==> config.mk <==
export PLATFORM = ihp-sg13g2
export DESIGN_NAME = i2c_slave
export DESIGN_NICKNAME = d
export VERILOG_FILES = /design/src/rtl/i2c_pkg.sv /design/src/rtl/i2c_bus_sync.sv /design/src/rtl/i2c_slave.sv
export SDC_FILE = /design/constraint.sdc
export NUM_CORES = 1
export LEC_CHECK = 0
export BUFFER_PORTS_ARGS = -buffer_cell sg13g2_buf_2
export CAP_MARGIN = 40
export CORE_UTILIZATION = 40
export CTS_BUF_LIST = sg13g2_buf_4 sg13g2_buf_8
export CTS_CLUSTER_DIAMETER = 150
export CTS_CLUSTER_SIZE = 4
export DETAILED_ROUTE_END_ITERATION = 12
export GPL_ROUTABILITY_DRIVEN = 0
export GPL_TIMING_DRIVEN = 1
export PLACE_DENSITY = 0.71
export SLEW_MARGIN = 40
export SYNTH_ARGS = -nofsm -noshare
export SYNTH_HDL_FRONTEND = slang
export SYNTH_SLANG_ARGS = --single-unit
export TNS_END_PERCENT = 30
==> constraint.sdc <==
create_clock -name clk -period 1.98 [get_ports clk]
set_clock_uncertainty 0.1 [all_clocks]
set_input_delay 0.396 -clock clk [delete_from_list [all_inputs] [get_ports clk]]
set_output_delay 0.396 -clock clk [all_outputs]
set_load 0.005 [all_outputs]
==> src/rtl/i2c_pkg.sv <==
// i2c_pkg: shared definitions for the I2C target.
//   i2c_state_t       - transaction FSM states
//   I2C_BITS_PER_BYTE - bits shifted per byte on the bus
//   SYNC_STAGES       - depth of the SCL/SDA metastability synchroniser
//   addr_match()      - compares the 7-bit address field of a received address byte
package i2c_pkg;

  localparam int I2C_BITS_PER_BYTE = 8;
  localparam int SYNC_STAGES       = 2;

  // Value of the 3-bit bit counter on the last bit of a byte.
  localparam logic [2:0] LAST_BIT = 3'(I2C_BITS_PER_BYTE - 1);

  typedef enum logic [2:0] {
    IDLE,
    ADDR,
    ADDR_ACK,
    WR_DATA,
    WR_ACK,
    RD_DATA,
    RD_ACK,
    WAIT_STOP
  } i2c_state_t;

  // The address byte carries the address in bits [7:1] and R/W in bit 0.
  function automatic logic addr_match(input logic [7:0] addr_byte,
                                      input logic [6:0] addr);
    return addr_byte[7:1] == addr;
  endfunction

endpackage

==> src/rtl/i2c_bus_sync.sv <==
// i2c_bus_sync: brings the asynchronous SCL/SDA pins into the clk domain and
// detects bus events.
//   clk, reset           - system clock, synchronous active-high reset
//   scl_in, sda_in       - raw bus levels (asynchronous)
//   scl_level, sda_level - synchronised levels, aligned with the event pulses
//   scl_rise, scl_fall   - one-cycle SCL edge pulses
//   start_det, stop_det  - one-cycle START / STOP condition pulses
module i2c_bus_sync
  import i2c_pkg::*;
(
  input  logic clk,
  input  logic reset,
  input  logic scl_in,
  input  logic sda_in,
  output logic scl_level,
  output logic sda_level,
  output logic scl_rise,
  output logic scl_fall,
  output logic start_det,
  output logic stop_det
);

  logic [SYNC_STAGES-1:0] scl_pipe;
  logic [SYNC_STAGES-1:0] sda_pipe;
  logic                   scl_now;
  logic                   sda_now;

  assign scl_now = scl_pipe[SYNC_STAGES-1];
  assign sda_now = sda_pipe[SYNC_STAGES-1];

  // The history flops double as the level outputs, so a level read in the
  // same cycle as an event pulse is the post-edge value. Everything resets to
  // the idle bus state (both lines high) so reset itself creates no START.
  // START/STOP require SCL high in both the current and previous samples so a
  // simultaneous SCL edge is never mistaken for a condition.
  always_ff @(posedge clk) begin
    if (reset) begin
      scl_pipe  <= '1;
      sda_pipe  <= '1;
      scl_level <= 1'b1;
      sda_level <= 1'b1;
      scl_rise  <= 1'b0;
      scl_fall  <= 1'b0;
      start_det <= 1'b0;
      stop_det  <= 1'b0;
    end else begin
      scl_pipe  <= {scl_pipe[SYNC_STAGES-2:0], scl_in};
      sda_pipe  <= {sda_pipe[SYNC_STAGES-2:0], sda_in};
      scl_level <= scl_now;
      sda_level <= sda_now;
      scl_rise  <= scl_now & ~scl_level;
      scl_fall  <= ~scl_now & scl_level;
      start_det <= ~sda_now & sda_level & scl_now & scl_level;
      stop_det  <= sda_now & ~sda_level & scl_now & scl_level;
    end
  end

endmodule

==> src/rtl/i2c_slave.sv <==
// i2c_slave: 7-bit-address I2C target with byte-wide user interface.
//   clk, reset - 50 MHz system clock, synchronous active-high reset
//   scl_in     - bus SCL level (never driven; no clock stretching)
//   sda_in     - bus SDA level
//   sda_out    - open-drain SDA drive: 1 = release, 0 = pull low
//   tx_data    - byte returned to the master on reads
//   tx_load    - one-cycle pulse when tx_data is latched for transmission
//   rx_data    - last byte written by the master
//   rx_valid   - one-cycle pulse when rx_data updates
//   busy       - high whenever the FSM is outside IDLE
//   rw         - R/W bit of the most recent matching address (1 = read)
module i2c_slave
  import i2c_pkg::*;
#(
  parameter logic [6:0] SLAVE_ADDR = 7'h50
) (
  input  logic       clk,
  input  logic       reset,
  input  logic       scl_in,
  input  logic       sda_in,
  output logic       sda_out,
  input  logic [7:0] tx_data,
  output logic       tx_load,
  output logic [7:0] rx_data,
  output logic       rx_valid,
  output logic       busy,
  output logic       rw
);

  logic       scl_level;
  logic       sda_level;
  logic       scl_rise;
  logic       scl_fall;
  logic       start_det;
  logic       stop_det;
  logic       bit_rise;

  i2c_state_t state;
  logic [2:0] bit_cnt;
  logic [7:0] shift_reg;
  logic [7:0] shifted;
  logic       ack_phase;

  i2c_bus_sync u_sync (
    .clk       (clk),
    .reset     (reset),
    .scl_in    (scl_in),
    .sda_in    (sda_in),
    .scl_level (scl_level),
    .sda_level (sda_level),
    .scl_rise  (scl_rise),
    .scl_fall  (scl_fall),
    .start_det (start_det),
    .stop_det  (stop_det)
  );

  assign bit_rise = scl_rise & scl_level;
  assign shifted  = {shift_reg[6:0], sda_level};
  assign busy     = (state != IDLE);

  // ack_phase splits each ACK slot into two SCL falls: the first fall starts
  // the slot (ADDR_ACK/WR_ACK drive low), the second ends it. In RD_ACK it
  // records that the master ACKed on the rise, so the next fall reloads.
  always_ff @(posedge clk) begin
    if (reset) begin
      state     <= IDLE;
      bit_cnt   <= '0;
      shift_reg <= '0;
      ack_phase <= 1'b0;
      sda_out   <= 1'b1;
      rx_data   <= '0;
      rx_valid  <= 1'b0;
      tx_load   <= 1'b0;
      rw        <= 1'b0;
    end else begin
      rx_valid <= 1'b0;
      tx_load  <= 1'b0;
      if (start_det) begin
        state     <= ADDR;
        bit_cnt   <= '0;
        ack_phase <= 1'b0;
        sda_out   <= 1'b1;
      end else if (stop_det) begin
        state     <= IDLE;
        bit_cnt   <= '0;
        ack_phase <= 1'b0;
        sda_out   <= 1'b1;
      end else begin
        unique case (state)
          IDLE, WAIT_STOP: sda_out <= 1'b1;

          ADDR: begin
            if (bit_rise) begin
              shift_reg <= shifted;
              bit_cnt   <= bit_cnt + 3'd1;
              if (bit_cnt == LAST_BIT) begin
                if (addr_match(shifted, SLAVE_ADDR)) begin
                  state <= ADDR_ACK;
                  rw    <= shifted[0];
                end else begin
                  state <= WAIT_STOP;
                end
              end
            end
          end

          ADDR_ACK: begin
            if (scl_fall) begin
              if (!ack_phase) begin
                sda_out   <= 1'b0;
                ack_phase <= 1'b1;
              end else begin
                ack_phase <= 1'b0;
                bit_cnt   <= '0;
                if (rw) begin
                  shift_reg <= tx_data;
                  sda_out   <= tx_data[7];
                  tx_load   <= 1'b1;
                  state     <= RD_DATA;
                end else begin
                  sda_out <= 1'b1;
                  state   <= WR_DATA;
                end
              end
            end
          end

          WR_DATA: begin
            if (bit_rise) begin
              shift_reg <= shifted;
              bit_cnt   <= bit_cnt + 3'd1;
              if (bit_cnt == LAST_BIT) begin
                rx_data   <= shifted;
                rx_valid  <= 1'b1;
                ack_phase <= 1'b0;
                state     <= WR_ACK;
              end
            end
          end

          WR_ACK: begin
            if (scl_fall) begin
              if (!ack_phase) begin
                sda_out   <= 1'b0;
                ack_phase <= 1'b1;
              end else begin
                sda_out   <= 1'b1;
                ack_phase <= 1'b0;
                bit_cnt   <= '0;
                state     <= WR_DATA;
              end
            end
          end

          // The MSB is already on the bus on entry; each fall presents the
          // next bit, and the fall after the 8th bit releases for the ACK.
          RD_DATA: begin
            if (scl_fall) begin
              if (bit_cnt == LAST_BIT) begin
                sda_out   <= 1'b1;
                bit_cnt   <= '0;
                ack_phase <= 1'b0;
                state     <= RD_ACK;
              end else begin
                sda_out   <= shift_reg[6];
                shift_reg <= {shift_reg[6:0], 1'b0};
                bit_cnt   <= bit_cnt + 3'd1;
              end
            end
          end

          RD_ACK: begin
            if (bit_rise) begin
              if (sda_level) state <= WAIT_STOP;
              else           ack_phase <= 1'b1;
            end else if (scl_fall && ack_phase) begin
              ack_phase <= 1'b0;
              bit_cnt   <= '0;
              shift_reg <= tx_data;
              sda_out   <= tx_data[7];
              tx_load   <= 1'b1;
              state     <= RD_DATA;
            end
          end

          default: state <= IDLE;
        endcase
      end
    end
  end

endmodule

**Word-level counts from Yosys, hierarchy flattened**

Index checks and enable logic that the tools add are counted.

- $add $sub $neg: 1
- Equal/unequal tests: 41
- Mux-type cells: 61
- Bitwise logic cells: 17
- Reductions and logical operators: 22

Operator list:

| cell | count |
|---|---|
| $mux 3 | 22 |
| $mux 7 | 8 |
| $ne 4x2->1 const B | 7 |
| $pmux 7 s4 | 1 |
| $reduce_and 13->1 | 2 |
| $mux 1 | 25 |
| $ne 2x2->1 const B | 11 |
| $pmux 3 s6 | 1 |
| $reduce_and 6->1 | 3 |
| $eq 3x3->1 const B | 5 |
| $ne 2x1->1 const B | 6 |
| $ne 4x1->1 const B | 3 |
| $pmux 3 s4 | 1 |
| $reduce_bool 4->1 | 3 |
| $reduce_and 11->1 | 1 |
| $and 1x1->1 | 9 |
| $not 1->1 | 8 |
| $reduce_bool 8->1 | 1 |
| $eq 7x7->1 const B | 1 |
| $reduce_and 7->1 | 1 |
| $eq 3x2->1 const B | 2 |
| $ne 3x3->1 const B | 2 |
| $reduce_bool 6->1 | 1 |
| $reduce_or 2->1 | 3 |
| 15 further kinds | 15 |

- Flip-flop bits (word level): 36
- Input bits: 12
- Logic and storage cells: 160

**Depth between registers and ports, before layout**

Gate-level depths: netlist (run 1).

- Word-level depth: 7
- Gate-level depth with buffers: 8

**By module**

Synthesis (run 1) repeated with hierarchy kept, for this count alone.

- Cell total of the unflattened synthesis: 233
- Area, all modules: 3753.9 um2

Modules (own cells, without submodules):

| module | times used | cells each | area an instance (um2) | seq. area each (um2) |
|---|---|---|---|---|
| i2c_slave | 1 | 207 | 3122.5 | 1273.7 |
| i2c_bus_sync | 1 | 26 | 631.4 | 489.9 |

**Worst setup path before layout (run 1)**

OpenSTA, ideal clock, no wires.

- Kind: register to register
- Start point: register u_sync.scl_fall
- End point: register shift_reg[0]
- Setup time: 126 ps
- Arrival time: 989 ps
- Required time: 1754 ps
- Setup slack: 765 ps
- Stages on the path, launching flop included: 8
- Path buffers: 1
- Cell sequence: dfrbpq_1 and2_2 a21oi_2 o21ai_1 nand4_1 buf_4 a221oi_1 nor3_2

- Word-level cells in the longest chain between the ends: 3
- Elaborated cells on any way between the ends: 5
- Classes of those cells: 3 x eq/ne; 2 x reduce/logical

RTL lines:

| what | line | text |
|---|---|---|
| start, declared | i2c_bus_sync.sv:18 | `output logic scl_fall,` |
| start signal, assigned | i2c_bus_sync.sv:52 | `scl_fall <= ~scl_now & scl_level;` |
| $logic_and 1x1->1 | i2c_slave.sv:176 | `end else if (scl_fall && ack_phase) begin` |
| $ne 2x2->1 (no source line) | n/a |  |
| $reduce_and 11->1 (no source line) (*) | n/a |  |
| end signal, assigned | i2c_slave.sv:130 | `shift_reg <= shifted;` |
| end signal, assigned | i2c_slave.sv:166 | `shift_reg <= {shift_reg[6:0], 1'b0};` |
| end signal, assigned | i2c_slave.sv:179 | `shift_reg <= tx_data;` |
| end, declared | i2c_slave.sv:40 | `logic [7:0] shift_reg;` |

Mark *: on every way between the ends. The rest lies on a longest branch, timed or not.
A chain may end at the register's enable or synchronous reset.

**Worst setup path after layout (run 1)**

- Start point: register state[2]
- End point: register shift_reg[1]

- Word-level cells in the longest chain between the ends: 4
- Elaborated cells on any way between the ends: 17
- Classes of those cells: 13 x eq/ne; 1 x mux; 3 x reduce/logical

RTL lines:

| what | line | text |
|---|---|---|
| start, declared | i2c_slave.sv:38 | `i2c_state_t state;` |
| start signal, assigned | i2c_slave.sv:66 | `state <= IDLE;` |
| start signal, assigned | i2c_slave.sv:79 | `state <= ADDR;` |
| start signal, assigned | i2c_slave.sv:84 | `state <= IDLE;` |
| $eq 3x2->1 or $eq 3x1->1 (tied branches) | i2c_slave.sv:89 | `unique case (state)` |
| $reduce_or 2->1 (no source line) | n/a |  |
| $reduce_bool 4->1 (no source line) or $ne 2x1->1 (tied branches) | n/a |  |
| $reduce_and 11->1 (no source line) | n/a |  |
| end signal, assigned | i2c_slave.sv:94 | `shift_reg <= shifted;` |
| end signal, assigned | i2c_slave.sv:116 | `shift_reg <= tx_data;` |
| end signal, assigned | i2c_slave.sv:130 |  |

Parallel ways exist; a longest one is shown, timed or not.

==> results.toml, run 1 <==
[run_status]
status = "finished, final reports clean"

[worst_hold_path]
hold_start = "u_sync.sda_pipe[1]"
hold_path_depth = 1
holdPathEnd = "u_sync.start_det"
hold_path.class = "reg2reg"

[logic_synthesis]
synth_cell_types = 29
synth.mux.area_fraction_pct = 7.05
syn-cell-area_mm2 = 0.00360
synth-simple-area-share_pct = 26.8
synthTopCellsByArea = "dfrbpq_1 49%, mux2_1 7.0%, a21oi_1 5.5%"
synth_top_area_cell = "dfrbpq_1"
yosysWarnings = 1
yosysTopAreaCellShare_pct = 48.9
synth-compound-area-share_pct = 11.6
seq_area_frac_synth_pct = 48.9
synth_comb_area_leader = "simple AND/OR/NAND/NOR gates"
ys_ff_latch = 36
synth_area_per_cell_um2 = 15.8
synth_xor_area_share_pct = 0
netlist_instances = 228

[cts]
cts_resized = 0
clock_latency_ps = 240
root_buffer = "buf_4"
cts_setup_buffers = 0
cts.sinks = 36
cts_buffers = 9
cts-hold-fix-buffers = 0
htree_num_levels = 3
cts_tree = "done"
cts_max_path_buffers = 2
clk_pin_slew_worst_paths_ps = 50

[timing]
worst_pin_slew_ps = 344
drv_slew = 0
min_period_ps = 1570
drv_fanout = 0
hold_viol_final = 0
max_freq_ghz = 0.635
final-setup-viol-count = 0
slew_headroom_pct = 86.3
fin_setup_tns_ps = 0
post-route-period-util_pct = 79.5
rsz0062_at_grt = "no"

[global_route]
antenna_found_initial = 0
gr-usage-metal4_pct = 0.248
grt_pass1_wl_um = 10200
gr-usage-metal2_pct = 13.1
grtUsagemetal3_pct = 8.68
grt_max_degree = 9
overflow = 0
busiest_layer = "Metal2"
grt_usage_pct = 5.36
grt_pass1_vias = 1774

[power_and_ir_drop]
p_switching_uw = 219
p_leak_uw = 0.286
ir_drop_uv = 2390
pwr-share-comb_pct = 3.9
swShare_pct = 15.7
cellPowerDensity_mw_per_mm2 = 332
p_int_uw = 1180
power.share.clock_pct = 25.4
power_frac_seq_pct = 70.7

[cells_and_area]
drive_gt1_share_pct = 14.3
final.fill_count = 531
diodes = 0
fin_nets = 310
area_growth_pct = 16.4
largest_reg_flops = 8
final_area_mm2 = 0.00419

[setup_path]
r2r_start = "state[2]"
arrival_ps = 1580
critical_path_class = "reg2reg"
regToRegSetupSlack_ps = 410
worstPathRequired_ps = 1980
crit_path_end_kind = "register"
critPathLaunchType = "register"
r2r-end = "shift_reg[1]"
worstRegToRegCells = 8
critPathMaxFanout = 8

[floorplanning]
nWellTaps = 0
die_w_um = 130
rows = 24
die_area_mm2 = 0.0169
die_h_um = 130
coreArea_mm2 = 0.00858
io_pins = 25
initial_core_util_pct = 42.0

[routing]
ant_nets = 0
dr.pass1.iters = 4
totalWireLength_um = 6030
vias = 1648
drc = 0
viasPerCell = 5.49
drtIter0Drc = 71
wl_per_cell_um = 20.1

[place]
numPortBuffers = 24
place_area_mm2 = 0.00404
dp_hpwl_um = 4600

[job]
maxCapViolCount = 0
-- cells by family (layout without fill, tap and decap cells) --
family	after synthesis	after routing
multiplexers	14	14
other	1	36
AND/OR/NAND/NOR	108	108
flip-flops	36	36
buffers and inverters	25	62
AO/OA/AOI/OAI	44	44
-- placed cells by master (no fill, tap or decap), types with 3 or more instances in the layout --
| master | instances |
|---|---|
| nor2_1 | 23 |
| tiehi | 36 |
| nand4_1 | 4 |
| buf_2 | 26 |
| o21ai_1 | 17 |
| nand3_1 | 8 |
| nor2b_1 | 20 |
| and2_1 | 4 |
| buf_1 | 10 |
| buf_4 | 9 |
| nand2_1 | 13 |
| dfrbpq_1 | 36 |
| or2_1 | 7 |
| nor3_2 | 3 |
| a21oi_1 | 22 |
| mux2_1 | 14 |
| inv_1 | 17 |
| nor3_1 | 13 |
| nand2b_1 | 5 |
-- metrics by stage --
stage | power (µW) | instances | hold WS [ps] | setup slack [ps] | utilization (%)
floorplan | 1040 | 263 | 145 | 765 | -
global route | 1440 | 300 | 186 | 240 | 48.9
global placement | 1050 | 287 | 164 | 449 | 47.1
finish | 1390 | 300 | 168 | 406 | 48.9
detailed placement | 1050 | 287 | 159 | 438 | 47.1
CTS | 1400 | 300 | 171 | 396 | 48.9
-- synth_stat cells, drive strengths merged --
library cell  instances
nor3                 16
mux2                 14
nor2b                22
and2                  5
inv                  13
nor4                  2
nand4                 4
nor2                 24
a21o                  2
a221oi                1
tiehi                 1
or2                   7
nand3                 8
a21oi                23
a22oi                 1
nand2                13
dfrbpq               36
buf                  12
nand2b                5
or3                   1
o21ai                17
nand3b                1
-- power by group through the flow --
stage          Combinational [µW]  Clock, µW  Sequential (µW)
6_report                     54.4        354              986
3_5_place_dp                 53.4          0              998
2_1_floorplan                39.7          0              996
5_1_grt                      61.6        394              987
4_1_cts                      53.7        365              986
3_3_place_gp                 53.1          0              998
-- worst max-delay path: stages, from the launching register on --
cell      delay (ps)
dfrbpq_1         250
buf_1            170
inv_1            110
nand2_1           80
nand3_1           60
nand4_1          300
buf_2            200
nor2b_1           90
nor3_2            80
-- worst max-delay path by stage --
| stage | end | slack, ps | from | depth (start not counted) |
|---|---|---|---|---|
| final | shift_reg[1] | 410 | state[2] | 8 |
| after global routing | rx_data[2] | 240 | bit_cnt[0] | 6 |
| after CTS | rx_data[2] | 400 | bit_cnt[0] | 6 |
| after detailed placement | rx_data[2] | 440 | bit_cnt[0] | 6 |
| after global placement | state[1] | 450 | state[2] | 7 |
| after floorplan | shift_reg[0] | 760 | u_sync.scl_fall | 7 |
-- layer usage --
layer	vias to the layer above	wire length (µm)	part of all wire [%]
Metal5	-	0	0
Metal4	0	118	2.0
Metal3	26	2720	45
Metal2	719	3200	53
Metal1	903	-	-
-- layout make-up --
class	instances	area (µm²)	share of cell area, %
tie	36	261	6.23
inverter	13	70.8	1.69
sequential	36	1760	42.0
clock inverter	4	21.8	0.519
timing repair buffer	36	308	7.35
multi-input combinational	166	1640	39.1
clock buffer	9	131	3.11
Power figures use the tool's default switching activity.
==> run 2, diff against run 1 <==
==> constraint.sdc (replaced) <==
create_clock -name clk -period 1.6 [get_ports clk]
set_clock_uncertainty 0.1 [all_clocks]
set_input_delay 0.32 -clock clk [delete_from_list [all_inputs] [get_ports clk]]
set_output_delay 0.32 -clock clk [all_outputs]
set_load 0.005 [all_outputs]
==> run 2 against run 1 <==
Register-to-register slack got worse by 270 ps. Cell area increased by 2.1%. First-iteration DRC count decreased by 1.4%. Sequential cell count unchanged. Count of clock-buffer cells in the layout unchanged. Worst hold slack got worse by 16 ps. Total power increased by 23%. Sequential share of layout area decreased by 0.86 points. Fmax increased by 7.5%. Critical path type unchanged. Largest power group unchanged.
==> results.toml, run 2 (synthesis results as in run 1) <==
[cells_and_area]
final.fill_count = 519
final_util_pct = 49.9
diodes = 0
area_growth_pct = 18.8
final_area_mm2 = 0.00428
largest_reg_flops = 8
layout_common_cells = "36 x dfrbpq_1, 36 x tiehi, 26 x buf_2, 23 x nor2_1, 22 x a21oi_1"
drive_gt1_share_pct = 14.1
fin_nets = 321

[cts]
cts_max_path_buffers = 2
clock_latency_ps = 230
root_buffer = "buf_4"
clk_pin_slew_worst_paths_ps = 40
cts.sinks = 36
htree_num_levels = 3
cts_setup_buffers = 0
cts_tree = "done"
cts-hold-fix-buffers = 0
cts_resized = 0
cts_buffers = 9

[routing]
drtIter0Drc = 70
totalWireLength_um = 6090
viasPerCell = 5.45
dr.pass1.iters = 4
ant_nets = 0
vias = 1696
wl_per_cell_um = 19.6
drc = 0

[job]
maxCapViolCount = 0

[setup_path]
max_stage_delay_ps = 210
critPathMaxFanout = 8
cp_top_family = "simple AND/OR/NAND/NOR gates"
critical_path_class = "reg2reg"
arrival_ps = 1480
crit_path_end_kind = "register"
worstPathRequired_ps = 1610
critPathSlowestCell = "dfrbpq_1"
cp_cell_sequence = "buf_1 > nand2_1 > a21oi_1 > a21o_1 > nand3_1 > nor4_1 > nor3_1"
critPathLaunchType = "register"
regToRegSetupSlack_ps = 140
cp.buffers_inverters = 1

[timing]
slew_headroom_pct = 87.9
hold_viol_final = 0
final-setup-viol-count = 0
setup_slack_ps = 136
max_freq_ghz = 0.683
fin_setup_tns_ps = 0
min_period_ps = 1460
worst_pin_slew_ps = 304
drv_slew = 0
drv_fanout = 0
post-route-period-util_pct = 91.5
rsz0062_at_grt = "no"

[floorplanning]
coreArea_mm2 = 0.00858
die_area_mm2 = 0.0169
rows = 24
die_w_um = 130
nWellTaps = 0
initial_core_util_pct = 42.0
io_pins = 25
die_h_um = 130

[power_and_ir_drop]
p_leak_uw = 0.282
ir_drop_uv = 3280
p_total_uw = 1720
cellPowerDensity_mw_per_mm2 = 401

[run_status]
status = "finished, final reports clean"

[global_route]
overflow = 0
grt_usage_pct = 5.25
antenna_found_initial = 0
grt_max_degree = 9
grt_pass1_wl_um = 9870
grt_pass1_vias = 1704

[place]
place_ws_ps = 93.1
place_area_mm2 = 0.00410
dp_hpwl_um = 4630
numPortBuffers = 24

[worst_hold_path]
hold_path.class = "in2reg"
-- run 2: cell types whose count changed in the layout (fill, tap and decap cells not counted) --
cell / delta
buf_1: +10
buf_4: +1
-- run 2: through the flow --
step	instances	hold slack [ps]
floorplan	263	145
detailed placement	295	166
CTS	308	148
global placement	295	156
global route	311	129
finish	311	151
-- run 2: layout make-up --
type                            count  area, µm²  share of cell area (%)
Inverter                           13       70.8                    1.65
Timing Repair Buffer               47        396                    9.24
Clock buffer                        9        131                    3.05
Sequential cell                    36       1760                    41.2
Clock inverter                      4       21.8                   0.508
Multi-Input combinational cell    166       1640                    38.3
Tie cell                           36        261                    6.10
-- run 2: metal layers --
layer / vias to the layer above / share of wire [%] / wire [µm] / track usage, %
Metal4: 0 / 4.0 / 243 / 0.110
Metal5: - / 0 / 0 / 0
Metal2: 731 / 52 / 3190 / 13.9
Metal3: 41 / 44 / 2650 / 7.82
Metal1: 924 / - / - / -
-- run 2: power breakdown --
group | internal [µW] | switching, µW
Combinational | 29.8 | 39.7
Sequential | 1210 | 8.13
Clock | 213 | 214
Total | 1460 | 262
-- run 2: worst reg2reg max path, stage by stage, from the launching register on --
cell	delay [ps]
dfrbpq_1	210
buf_1	180
nand2_1	160
a21oi_1	110
a21o_1	90
nand3_1	210
nor4_1	200
nor3_1	70
-- run 2: path summary, 6_finish.rpt --
kind	start	endpoint	cells past startpoint
setup / recovery	state[1]	state[1]	7
hold / removal	reset	u_sync.scl_rise	2
setup reg to reg	state[1]	state[1]	7
hold reg to reg	u_sync.sda_pipe[1]	u_sync.start_det	1
